--- src/rtl/mcs_io_bus_ctrl_if.sv ---
// MicroBlaze MCS IO-bus signal bundle: the MCS is the master, the bus controller the slave.
interface mcs_io_bus_ctrl_if;
   logic [31:0] IO_Address;
   logic        IO_Addr_Strobe;
   logic        IO_Read_Strobe;
   logic        IO_Write_Strobe;
   logic [3:0]  IO_Byte_Enable;
   logic [31:0] IO_Write_Data;
   logic [31:0] IO_Read_Data;
   logic        IO_Ready;

   modport master (
      output IO_Address, IO_Addr_Strobe, IO_Read_Strobe, IO_Write_Strobe,
             IO_Byte_Enable, IO_Write_Data,
      input  IO_Read_Data, IO_Ready
   );

   modport slave (
      input  IO_Address, IO_Addr_Strobe, IO_Read_Strobe, IO_Write_Strobe,
             IO_Byte_Enable, IO_Write_Data,
      output IO_Read_Data, IO_Ready
   );
endinterface

--- src/rtl/mcs_io_bus_ctrl.sv ---
// Sequences MCS IO-bus accesses onto NSLV peripheral slaves with strobe/ACK handshake
// and a timeout watchdog so every MCS access completes.
module mcs_io_bus_ctrl #(
   parameter int          NSLV      = 4,
   parameter logic [31:0] BASE_ADDR = 32'hC000_0000,
   parameter int          SLV_AW    = 8,
   parameter int          TIMEOUT   = 255,
   parameter logic [31:0] TO_DATA   = 32'hFFFF_FFFF
) (
   input  logic                 CLK,
   input  logic                 nRST,
   mcs_io_bus_ctrl_if.slave     io,
   output logic [SLV_AW-1:0]    SL_ADDR,
   output logic [31:0]          SL_WDATA,
   output logic [3:0]           SL_BE,
   output logic [NSLV-1:0]      SL_RD,
   output logic [NSLV-1:0]      SL_WR,
   input  logic [32*NSLV-1:0]   SL_RDATA,
   input  logic [NSLV-1:0]      SL_ACK,
   output logic                 ERR,
   output logic [31:0]          ERR_ADDR
);

   localparam logic [1:0]  ST_IDLE  = 2'd0;
   localparam logic [1:0]  ST_ISSUE = 2'd1;
   localparam logic [1:0]  ST_WAIT  = 2'd2;
   localparam logic [1:0]  ST_DONE  = 2'd3;
   localparam int          TAG_LSB  = SLV_AW + 3;
   localparam logic [15:0] TO_LIMIT = TIMEOUT[15:0];
   localparam logic [3:0]  NSLV_CNT = NSLV[3:0];

   logic [1:0]      state_reg;
   logic [15:0]     cnt_reg;
   logic            is_wr_reg;
   logic [NSLV-1:0] sel_reg;
   logic [31:0]     addr_reg;
   logic [31:0]     rdata_reg;
   logic            err_reg;
   logic [31:0]     err_addr_reg;
   logic [NSLV-1:0] rd_stb_reg;
   logic [NSLV-1:0] wr_stb_reg;

   logic            capture;
   logic [2:0]      dec_idx;
   logic            base_hit;
   logic            mapped;
   logic [NSLV-1:0] dec_onehot;
   logic            ack;
   logic [31:0]     slice_masked [NSLV];
   logic [31:0]     rdata_sel;

   assign capture  = (state_reg == ST_IDLE) && io.IO_Addr_Strobe &&
                     (io.IO_Read_Strobe || io.IO_Write_Strobe);
   assign dec_idx  = io.IO_Address[SLV_AW+2:SLV_AW];
   assign base_hit = (io.IO_Address[31:TAG_LSB] == BASE_ADDR[31:TAG_LSB]);
   assign mapped   = base_hit && ({1'b0, dec_idx} < NSLV_CNT);

   // ACKs from slaves other than the captured one are masked off here.
   assign ack = |(SL_ACK & sel_reg);

   generate
      for (genvar gi = 0; gi < NSLV; gi++) begin : g_slv
         assign dec_onehot[gi]   = (dec_idx == 3'(gi));
         assign slice_masked[gi] = SL_RDATA[32*gi +: 32] & {32{sel_reg[gi]}};
      end
   endgenerate

   always_comb begin
      rdata_sel = '0;
      for (int i = 0; i < NSLV; i++) rdata_sel = rdata_sel | slice_masked[i];
   end

   always_ff @(posedge CLK or negedge nRST) begin
      if (!nRST) begin
         state_reg    <= ST_IDLE;
         cnt_reg      <= '0;
         is_wr_reg    <= 1'b0;
         sel_reg      <= '0;
         addr_reg     <= '0;
         rdata_reg    <= '0;
         err_reg      <= 1'b0;
         err_addr_reg <= '0;
         rd_stb_reg   <= '0;
         wr_stb_reg   <= '0;
         SL_ADDR      <= '0;
         SL_WDATA     <= '0;
         SL_BE        <= '0;
      end else begin
         rd_stb_reg <= '0;
         wr_stb_reg <= '0;
         err_reg    <= 1'b0;
         case (state_reg)
            ST_IDLE: begin
               if (capture) begin
                  addr_reg  <= io.IO_Address;
                  SL_ADDR   <= io.IO_Address[SLV_AW-1:0];
                  SL_WDATA  <= io.IO_Write_Data;
                  SL_BE     <= io.IO_Byte_Enable;
                  is_wr_reg <= io.IO_Write_Strobe;
                  cnt_reg   <= '0;
                  if (mapped) begin
                     sel_reg   <= dec_onehot;
                     state_reg <= ST_ISSUE;
                     if (io.IO_Write_Strobe) wr_stb_reg <= dec_onehot;
                     else                    rd_stb_reg <= dec_onehot;
                  end else begin
                     // Unmapped: complete immediately, writes are dropped.
                     sel_reg      <= '0;
                     state_reg    <= ST_DONE;
                     err_reg      <= 1'b1;
                     err_addr_reg <= io.IO_Address;
                     if (!io.IO_Write_Strobe) rdata_reg <= TO_DATA;
                  end
               end
            end
            ST_ISSUE: begin
               if (ack) begin
                  if (!is_wr_reg) rdata_reg <= rdata_sel;
                  state_reg <= ST_DONE;
               end else begin
                  cnt_reg   <= 16'd1;
                  state_reg <= ST_WAIT;
               end
            end
            ST_WAIT: begin
               // ACK takes priority over a timeout landing in the same cycle.
               if (ack) begin
                  if (!is_wr_reg) rdata_reg <= rdata_sel;
                  state_reg <= ST_DONE;
               end else if (cnt_reg == TO_LIMIT) begin
                  if (!is_wr_reg) rdata_reg <= TO_DATA;
                  err_reg      <= 1'b1;
                  err_addr_reg <= addr_reg;
                  state_reg    <= ST_DONE;
               end else begin
                  cnt_reg <= cnt_reg + 16'd1;
               end
            end
            default: state_reg <= ST_IDLE;
         endcase
      end
   end

   assign io.IO_Read_Data = rdata_reg;
   assign io.IO_Ready     = (state_reg == ST_DONE);
   assign SL_RD           = rd_stb_reg;
   assign SL_WR           = wr_stb_reg;
   assign ERR             = err_reg;
   assign ERR_ADDR        = err_addr_reg;

endmodule

--- src/flat_wrapper.sv ---
// flat-port wrapper written by rule: the top's interface ports become plain ports
module mcs_io_bus_ctrl_flat 
#(
   parameter int          NSLV      = 4,
   parameter logic [31:0] BASE_ADDR = 32'hC000_0000,
   parameter int          SLV_AW    = 8,
   parameter int          TIMEOUT   = 255,
   parameter logic [31:0] TO_DATA   = 32'hFFFF_FFFF
)
  (CLK, nRST, SL_ADDR, SL_WDATA, SL_BE, SL_RD, SL_WR, SL_RDATA, SL_ACK, ERR, ERR_ADDR, io_IO_Address, io_IO_Addr_Strobe, io_IO_Read_Strobe, io_IO_Write_Strobe, io_IO_Byte_Enable, io_IO_Write_Data, io_IO_Read_Data, io_IO_Ready);
  mcs_io_bus_ctrl_if io_i ();
  input  logic CLK;
  input  logic nRST;
  output logic [SLV_AW-1:0] SL_ADDR;
  output logic [31:0] SL_WDATA;
  output logic [3:0] SL_BE;
  output logic [NSLV-1:0] SL_RD;
  output logic [NSLV-1:0] SL_WR;
  input  logic [32*NSLV-1:0] SL_RDATA;
  input  logic [NSLV-1:0] SL_ACK;
  output logic ERR;
  output logic [31:0] ERR_ADDR;
  input wire logic [$bits(io_i.IO_Address)-1:0] io_IO_Address;
  input wire logic [$bits(io_i.IO_Addr_Strobe)-1:0] io_IO_Addr_Strobe;
  input wire logic [$bits(io_i.IO_Read_Strobe)-1:0] io_IO_Read_Strobe;
  input wire logic [$bits(io_i.IO_Write_Strobe)-1:0] io_IO_Write_Strobe;
  input wire logic [$bits(io_i.IO_Byte_Enable)-1:0] io_IO_Byte_Enable;
  input wire logic [$bits(io_i.IO_Write_Data)-1:0] io_IO_Write_Data;
  output wire logic [$bits(io_i.IO_Read_Data)-1:0] io_IO_Read_Data;
  output wire logic [$bits(io_i.IO_Ready)-1:0] io_IO_Ready;
  assign io_i.IO_Address = io_IO_Address;
  assign io_i.IO_Addr_Strobe = io_IO_Addr_Strobe;
  assign io_i.IO_Read_Strobe = io_IO_Read_Strobe;
  assign io_i.IO_Write_Strobe = io_IO_Write_Strobe;
  assign io_i.IO_Byte_Enable = io_IO_Byte_Enable;
  assign io_i.IO_Write_Data = io_IO_Write_Data;
  assign io_IO_Read_Data = io_i.IO_Read_Data;
  assign io_IO_Ready = io_i.IO_Ready;
  mcs_io_bus_ctrl #(.NSLV(NSLV), .BASE_ADDR(BASE_ADDR), .SLV_AW(SLV_AW), .TIMEOUT(TIMEOUT), .TO_DATA(TO_DATA)) u_core (.CLK(CLK), .nRST(nRST), .io(io_i), .SL_ADDR(SL_ADDR), .SL_WDATA(SL_WDATA), .SL_BE(SL_BE), .SL_RD(SL_RD), .SL_WR(SL_WR), .SL_RDATA(SL_RDATA), .SL_ACK(SL_ACK), .ERR(ERR), .ERR_ADDR(ERR_ADDR));
endmodule
--- config.mk ---
export PLATFORM = asap7
export DESIGN_NAME = mcs_io_bus_ctrl_flat
export DESIGN_NICKNAME = d
export VERILOG_FILES = /design/src/rtl/mcs_io_bus_ctrl_if.sv /design/src/rtl/mcs_io_bus_ctrl.sv /design/src/flat_wrapper.sv
export SDC_FILE = /design/constraint.sdc
export NUM_CORES = 1
export LEC_CHECK = 0
export ABC_AREA = 1
export ABC_CLOCK_PERIOD_IN_PS = 350
export BUFFER_PORTS_ARGS = -buffer_cell BUFx2_ASAP7_75t_R
export CAP_MARGIN = 10
export CORE_MARGIN = 2
export CORE_UTILIZATION = 51
export CORNER = TC
export CTS_CLUSTER_SIZE = 20
export DETAILED_ROUTE_END_ITERATION = 12
export PLACE_DENSITY = 0.78
export SKIP_LAST_GASP = 1
export SLEW_MARGIN = 10
export SYNTH_ARGS = -nofsm -noshare
export SYNTH_HDL_FRONTEND = slang
export SYNTH_SLANG_ARGS = --single-unit
--- constraint.sdc ---
# times in ps, capacitances in fF
create_clock -name CLK -period 350 [get_ports CLK]
set_input_delay 17.5 -clock CLK [delete_from_list [all_inputs] [get_ports CLK]]
set_output_delay 17.5 -clock CLK [all_outputs]
set_load 1 [all_outputs]
## Word level (Yosys, flattened, before mapping)

Index checks and enable logic that the tools add are counted.

- Add/sub/neg operators: 1
- $mul: 0
- Divide/modulo/power cells: 0
- Order comparisons: 1
- Equal/unequal tests: 18
- Shifts and indexed selects: 0
- Multiplexer cells: 39
- Bitwise logic cells: 8
- Reduce and logical (&&, ||, !) cells: 14

Operators with widths:

| operator | count |
|---|---|
| two-way mux 32 bit | 12 |
| AND 32 bit | 4 |
| bitwise OR 32 bit | 3 |
| one-hot mux 32 bit (3 select lines) | 1 |
| two-way mux 16 bit | 4 |
| one-hot mux 32 bit (2 select lines) | 1 |
| one-hot mux 16 bit (3 select lines) | 1 |
| two-way mux 4 bit | 9 |
| equality test 21 bit (second input constant) | 1 |
| adder 16 x 1 -> 16 bit (second input constant) | 1 |
| equality test 16 x 8 -> 1 bit (second input constant) | 1 |
| inequality test 2 bit (second input constant) | 5 |
| AND reduction 5 bit | 2 |
| two-way mux 2 bit | 4 |
| AND reduction 7 bit | 1 |
| equality test 3 x 2 -> 1 bit (second input constant) | 2 |
| inequality test 2 x 1 -> 1 bit (second input constant) | 3 |
| one-hot mux 2 bit (3 select lines) | 1 |
| two-way mux 1 bit | 5 |
| AND 4 bit | 1 |
| equality test 2 bit (second input constant) | 2 |
| AND reduction 2 bit | 2 |
| OR reduction 4 bit | 1 |
| equality test 3 x 1 -> 1 bit (second input constant) | 1 |
| 11 further kinds | 13 |

- Register bits after elaboration: 172
- Latch bits: 0
- Memory bits (writable): 0
- ROM bits: 0
- Input bits: 205
- Output and inout port bits: 118
- Logic and storage cells: 94
- Memories kept: 0

## Depth between registers and ports, before layout

Gate-level depths: netlist of run 1.

- Depth after elaboration: 7
- Mapped depth: 10
- Gate-level depth less buffers: 9

## Worst setup path before layout of run 1

Ideal clock, no wire load.

- Kind: register to register
- Start point: reg u_core.state_reg[0]
- End point: reg u_core.rdata_reg[10] (netlist: u_core.io.IO_Read_Data[10])
- Library setup time: 21.7 ps
- Arrival time: 294.6 ps
- Data required time: 328.3 ps
- Slack: 33.8 ps
- Stages on the path, launching flop included: 9
- Buffers on the path: 1
- Period minus slack after synthesis: 316.2 ps
- Path through: DFFASRHQNx1 > NAND2x1 > NOR2x2 > NAND2x2 > NAND2x2 > NAND3x2 > BUFx2 > OAI21x1 > NAND2x2

- Cells in the longest elaborated chain, start to end: 5
- Elaborated cells on any way between the ends: 14
- Those cells by class: eq/ne (8); mux (1); reduce/logical (5)

RTL lines:

| what | RTL line | RTL |
|---|---|---|
| start, declared | mcs_io_bus_ctrl.sv:32 | `logic [1:0] state_reg;` |
| start signal, assigned | mcs_io_bus_ctrl.sv:75 | `state_reg <= ST_IDLE;` |
| start signal, assigned | mcs_io_bus_ctrl.sv:103 | `state_reg <= ST_ISSUE;` |
| start signal, assigned | mcs_io_bus_ctrl.sv:109 | `state_reg <= ST_DONE;` |
| zero test 2 bit | mcs_io_bus_ctrl.sv:52, mcs_io_bus_ctrl.sv:92 |  |
| logical AND 1 bit (2 in series) | mcs_io_bus_ctrl.sv:52 | `assign capture = (state_reg == ST_IDLE) && io.IO_Addr_Strobe &&` |
| inequality test 2 x 1 -> 1 bit (no line) | -- |  |
| AND reduction 7 bit (no line) | -- |  |
| end signal, assigned | mcs_io_bus_ctrl.sv:118 | `if (!is_wr_reg) rdata_reg <= rdata_sel;` |
| end signal, assigned | mcs_io_bus_ctrl.sv:128 | `if (!is_wr_reg) rdata_reg <= rdata_sel;` |
| end, declared | mcs_io_bus_ctrl.sv:37 | `logic [31:0] rdata_reg;` |

Several ways; a longest one is shown, not always the timed one.
A chain may end at the register's enable or synchronous reset.

## Worst setup path in the final report of run 1

- Start point: reg u_core.state_reg[0]
- End point: reg u_core.SL_WDATA[24]

- Cells in the longest elaborated chain, start to end: 4

RTL lines:

| what | RTL line | RTL |
|---|---|---|
| zero test 2 bit (*) | mcs_io_bus_ctrl.sv:52, mcs_io_bus_ctrl.sv:92 |  |
| logical AND 1 bit (2 in series) | mcs_io_bus_ctrl.sv:52 |  |
| AND reduction 2 bit (no line) (*) | -- |  |
| end signal, assigned | mcs_io_bus_ctrl.sv:97 | `SL_WDATA <= io.IO_Write_Data;` |
| end, declared | mcs_io_bus_ctrl.sv:14 | `output logic [31:0] SL_WDATA,` |

Every way passes the cells marked *; elsewhere a longest branch is shown, timed or not.

==> results of run 1 <==
[power groups by stage]
stage,Clock (mW),Combinational (mW),Sequential [mW]
floorplan,0,1.87,0.995
global placement,0,2.19,1.01
detailed placement,0,2.22,1.01
CTS,0.515,2.39,1.00
global route,0.537,2.54,1.02
finish,0.515,2.43,1.01
[critical path: stages, from the launching register on]
cell,delay [ps]
DFFASRHQNx1,79
NAND2x2,32
NOR2x2,37
BUFx6f,40
BUFx6f,40
NOR2x1,27
AO21x1,21
BUFx2,19
[per-stage QoR]
stage / area [µm²] / cells / power (mW) / setup TNS (ps) / setup slack [ps]
floorplan: 166 / 1267 / 2.86 / 0 / 33.8
global placement: 190 / 1670 / 3.20 / 0 / 3.93
detailed placement: 190 / 1670 / 3.23 / -65.8 / -6.07
CTS: 222 / 2039 / 3.91 / 0 / 4.46
global route: 223 / 2047 / 4.10 / -0.763 / -0.287
finish: 223 / 2047 / 3.96 / 0 / 3.84
[layer usage]
| metal | track usage, % | vias up | share of wire (%) |
|---|---|---|---|
| M1 | - | 5009 | - |
| M2 | 25.1 | 7212 | 33 |
| M3 | 23.1 | 1189 | 49 |
| M4 | 5.04 | 206 | 14 |
| M5 | 3.37 | 4 | 4.5 |
| M6 | 0.104 | 0 | 0.087 |
| M7 | 0 | - | 0 |
[area by class of cell]
cell class	count	area (µm²)
multi-input cells	691	82.4
fillers	1308	81.4
flip-flops and latches	164	62.2
repair buffers	702	52.8
inverters	166	7.41
tie cells	164	7.17
clock inverters	15	3.76
well taps	128	3.73
clock buffers	17	3.37
[timing repair]
item | CTS | global route
pin swaps | 0 | 1
setup endpoints to repair | 26 | 83
setup buffers | 0 | 5
endpoints found under the hold margin | 193 | 3
resized for setup | 2 | 3
hold buffers | 337 | 3
[Yosys cell counts]
cell type / n
AND3x1: 17
OR4x1: 1
BUFx2: 68
OA21x2: 19
DFFASRHQNx1: 164
AOI22x1: 66
XOR2x2: 4
INVx2: 8
TIEHIx1: 1
NAND3x1: 44
OAI22x1: 6
AND2x2: 9
BUFx3: 3
NOR2x1: 117
BUFx6f: 5
NAND3x2: 31
AO21x1: 103
NOR2x2: 4
BUFx12f: 6
AND4x1: 2
AOI211x1: 1
OR3x1: 3
AOI21x1: 71
INVx1: 158
NAND2x1: 72
NAND2x2: 38
NOR3x1: 9
OAI21x1: 74
[cell families (layout without fill, tap and decap cells)]
| logic type | Yosys count | in the layout | share of synthesized area [%] |
|---|---|---|---|
| buf+inv | 248 | 900 | 9.35 |
| xor+xnor | 4 | 4 | 0.403 |
| other cells | 1 | 164 | 0.0275 |
| simple gates | 347 | 347 | 27.0 |
| flops | 164 | 164 | 39.0 |
| compound gates | 340 | 340 | 24.2 |
[worst paths after layout]
kind                                                   end  slack [ps]  cells past startpoint
max                        u_core.SL_WDATA[24]$_DFFE_PN0P_           4                      7
min                         u_core.cnt_reg[13]$_DFFE_PN0P_           2                      5
max reg2reg                u_core.SL_WDATA[24]$_DFFE_PN0P_           4                      7
min reg2reg                  u_core.cnt_reg[4]$_DFFE_PN0P_          66                      1
max in group asynchronous  u_core.addr_reg[13]$_DFFE_PN0P_         243                      5
min in group CLK            u_core.ERR_ADDR[3]$_DFFE_PN0P_           3                      6
==> results.json, run 1 <==
{
  "final_layout_size_suffix_gt1_share_pct": 44.3,
  "p_int_mw": 2.12,
  "cts_buffers": 17,
  "viasPerCell": 6.65,
  "grt_pass1_vias": 12900,
  "routedLengthm2_mm": 1.50,
  "grt_remaining_overflow": 0,
  "post-route-period-util_pct": 98.9,
  "ys_top_cells_by_area": "DFFASRHQNx1 (39%), NOR2x1 (6.4%), AOI22x1 (6.0%), NAND3x2 (5.7%), AO21x1 (5.7%)",
  "clk_latency_ps": 87,
  "crit_arrival_ps": 414,
  "cts_root_buf": "BUFx4",
  "syn-cell-area_um2": 159,
  "worstPathMaxFanout": 63,
  "layout_common_cells": "BUFx2 (661), DFFASRHQNx1 (164), TIEHIx1 (164)",
  "io_buffers": 322,
  "pin_count": 323,
  "swShare_pct": 46.3,
  "synth_cell_type_count": 28,
  "start_kind": "register",
  "cts.clk_slew.worst_paths_ps": 19,
  "die_y_um": 21.7,
  "drt-wirelength-per-cell_um": 2.25,
  "comb_power_share_pct": 61.4,
  "grt_pass1_wl_mm": 7.14,
  "drv_slew": 0,
  "place.gp.congestion": 0.567,
  "start_util_pct": 52.4,
  "grtUsageTotal_pct": 11.6,
  "yosysTopAreaCell": "DFFASRHQNx1",
  "setup_violations": 0,
  "drc": 0,
  "critical_path_class": "register to register",
  "relSlewSlack_pct": 22.1,
  "r2r-start": "u_core.state_reg[0]$_DFFE_PN0P_",
  "worst_pin_slew_ps": 249,
  "fp.dieW_um": 21.7,
  "cts_num_sinks": 164,
  "area_delta_synth_final_pct": 39.8,
  "cts_max_level": 4,
  "nets": 2111,
  "cts_buffer_depth": 2,
  "clock_power_share_pct": 13.0,
  "period_needed_ps": 346,
  "fmax_mhz": 2890,
  "synth_seq_cells": 164,
  "drt_iter0_markers": 317,
  "die-area_um2": 470,
  "coreArea_um2": 304,
  "syn-instance-count": 1104,
  "mostFrequentLayoutCell": "BUFx2",
  "avgSynthCellArea_um2": 0.144,
  "firstDrtPassIters": 4,
  "max-cap-violations": 0,
  "fp-row-count": 64,
  "leakage_nw": 162,
  "fin_util_pct": 73.2,
  "finalClockSkew_ps": 6.76,
  "hold_slack_ps": 1.70,
  "grt_max_degree": 64,
  "wl_m4_um": 655,
  "pwr-share-seq_pct": 25.5,
  "synth_warnings": 1,
  "ys_seq_area_share_pct": 39.0,
  "vias": 13600,
  "required_ps": 418,
  "vdd_drop_max_mv": 5.99,
  "power_density_nw_per_um2": 17800,
  "synth_top_area_share_pct": 39.0,
  "dp.final_hpwl_mm": 3.01,
  "wirelength_mm": 4.60,
  "cp-end-kind": "register",
  "cts_tree": "built",
  "run_status": "complete, no violations",
  "crit_start": "u_core.state_reg[0]$_DFFE_PN0P_",
  "wl_m3_mm": 2.23,
  "diodes": 0,
  "hp-class": "primary input to async pin",
  "hold_viol": 0,
  "power.net_switching_mw": 1.83,
  "drtAntennaViolNets": 0
}
(Power assumes the default switching activity.)
==> run 2: changes to the inputs <==
--- a/config.mk
+++ b/config.mk
@@ -12,6 +12,7 @@
 export CORE_MARGIN = 2
 export CORE_UTILIZATION = 51
 export CORNER = TC
+export CTS_BUF_LIST = BUFx8_ASAP7_75t_R
 export CTS_CLUSTER_SIZE = 20
 export DETAILED_ROUTE_END_ITERATION = 12
 export PLACE_DENSITY = 0.78
==> run 2 against run 1 <==
Effect of this change:
- global-route usage decreased by 1.2 points
- flip-flop and latch count did not move
- clock skew down 1.1 ps
- routed wire length decreased by 10%
- utilization is 4.6 points lower
- highest routed layer unchanged
- fmax grew 0.89%
- total power down 5.0%
- largest power group unchanged
- register-to-register slack improved by 3 ps
- largest cell class unchanged
==> results.json, run 2 (same netlist as run 1, synthesis figures left out) <==
{
  "run_status": "complete, no violations",
  "diodes": 0,
  "finalClockSkew_ps": 5.70,
  "dp_cells": 1670,
  "hp-class": "primary input to register",
  "leakage_nw": 145,
  "fmax_mhz": 2910,
  "min_from": "io_IO_Write_Data[24]",
  "routedLengthm2_mm": 1.39,
  "place_ws_ps": -6.07,
  "drt-wirelength-per-cell_um": 2.22,
  "drc": 0,
  "coreArea_um2": 304,
  "cts_num_sinks": 164,
  "fin_util_pct": 68.6,
  "required_ps": 394,
  "reg2reg_slack_ps": 7,
  "hold_depth": 4,
  "vias": 12600,
  "cts_max_level": 4,
  "grtUsageTotal_pct": 10.4,
  "drtAntennaViolNets": 0,
  "die-area_um2": 470,
  "grt_pass1_wl_mm": 6.46,
  "drt_iter0_markers": 295,
  "cts_tree": "built",
  "finalPower_mw": 3.76,
  "mostFrequentLayoutCell": "BUFx2",
  "relSlewSlack_pct": 23.1,
  "cp_cell_sequence": "NAND2x2 -> NOR2x2 -> BUFx6f -> NAND2x1 -> AND2x2 -> BUFx10 -> OAI21x1",
  "cp-end-kind": "register",
  "drv_slew": 0,
  "clk_latency_ps": 66,
  "fp.dieW_um": 21.7,
  "io_buffers": 322,
  "layout_common_cells": "BUFx2 (477), DFFASRHQNx1 (164), TIEHIx1 (164)",
  "grt_remaining_overflow": 0,
  "viasPerCell": 6.75,
  "critical_path_class": "register to register",
  "max-cap-violations": 0,
  "pin_count": 323,
  "instances_no_fill": 1861,
  "rsz0062_at_grt": "no",
  "cts_buffer_depth": 2,
  "area_delta_synth_final_pct": 31.0,
  "fin_tns_setup_ps": 0,
  "period_needed_ps": 343,
  "cts_buffers": 17,
  "fp-row-count": 64,
  "cts_root_buf": "BUFx8",
  "vdd_drop_max_mv": 6.24,
  "r2r-end": "u_core.ERR_ADDR[9]$_DFFE_PN0P_",
  "place.gp.congestion": 0.567,
  "start_util_pct": 52.4,
  "cp_slowest_stage_delay_ps": 85,
  "post-route-period-util_pct": 98.0,
  "wl_m4_um": 609,
  "grt_max_degree": 64,
  "final_layout_size_suffix_gt1_share_pct": 38.3,
  "power_density_nw_per_um2": 18000,
  "die_y_um": 21.7,
  "holdPathEnd": "u_core.SL_WDATA[24]$_DFFE_PN0P_",
  "cts.clk_slew.worst_paths_ps": 22,
  "wirelength_mm": 4.13,
  "ff2ff_path_depth": 7,
  "hold_viol": 0,
  "crit_arrival_ps": 387,
  "cp_slowest_cell": "DFFASRHQNx1",
  "setup_violations": 0,
  "r2r-start": "u_core.state_reg[0]$_DFFE_PN0P_",
  "dp.final_hpwl_mm": 3.01,
  "grt_pass1_vias": 11900,
  "setup_ws_ps": 6.91,
  "nets": 1925,
  "top_layer_used": "M6",
  "start_kind": "register",
  "firstDrtPassIters": 4,
  "worst_pin_slew_ps": 246,
  "wl_m3_mm": 1.91,
  "worstPathMaxFanout": 33
}
-- run 2: worst max-delay path by stage --
stage                                    start                                      to
6_report       u_core.state_reg[0]$_DFFE_PN0P_          u_core.ERR_ADDR[9]$_DFFE_PN0P_
5_1_grt          u_core.cnt_reg[0]$_DFFE_PN0P_          u_core.ERR_ADDR[9]$_DFFE_PN0P_
4_1_cts        u_core.state_reg[1]$_DFFE_PN0P_   u_core.io.IO_Read_Data[0]$_DFFE_PN0P_
3_5_place_dp   u_core.state_reg[1]$_DFFE_PN0P_   u_core.io.IO_Read_Data[0]$_DFFE_PN0P_
3_3_place_gp   u_core.state_reg[1]$_DFFE_PN0P_   u_core.io.IO_Read_Data[0]$_DFFE_PN0P_
2_1_floorplan  u_core.state_reg[0]$_DFFE_PN0P_  u_core.io.IO_Read_Data[10]$_DFFE_PN0P_
-- run 2: layer usage --
layer	vias up	track usage [%]
M1	4638	-
M5	8	3.41
M7	-	0
M4	190	4.87
M2	6709	23.0
M6	0	0.363
M3	1024	19.7
-- run 2: stage by stage --
step / hold slack (ps) / cell area [µm²]
2_1_floorplan: -3.66 / 166
3_3_place_gp: 42.1 / 190
3_5_place_dp: 42.4 / 190
4_1_cts: 0.0212 / 208
5_1_grt: 0.0814 / 209
6_report: 3.50 / 209
-- run 2: timing repair --
action	4_1_cts	5_1_grt
hold buffers	154	2
hold endpoints to repair	154	3
gates resized for setup	2	2
endpoints found under the setup margin	26	66
setup buffers	0	3
pin swaps	0	1
-- run 2: power by group --
part / total, mW / leakage [nW] / internal, mW / switching, mW
Clock: 0.471 / 6.86 / 0.204 / 0.267
Sequential: 1.00 / 27.6 / 0.863 / 0.141
Combinational: 2.28 / 110 / 0.929 / 1.36
-- run 2: area by class of cell --
cell class                 count  area [µm²]
sequential                   164        62.2
tap                          128        3.73
fill                        1440        95.5
tie                          164        7.17
multi-input combinational    691        82.3
clock buffer                  17        2.97
inverter                     166        7.41
timing repair buffer         516        39.2
clock inverter                15        3.76
-- run 2: critical path: cells and delay by family (launching register included) --
family | cells | cell delay (ps)
DFF | 1 | 85
AOI/OAI and AO/OA | 1 | 26
and+or+nand+nor | 4 | 112
buffers and inverters | 2 | 69
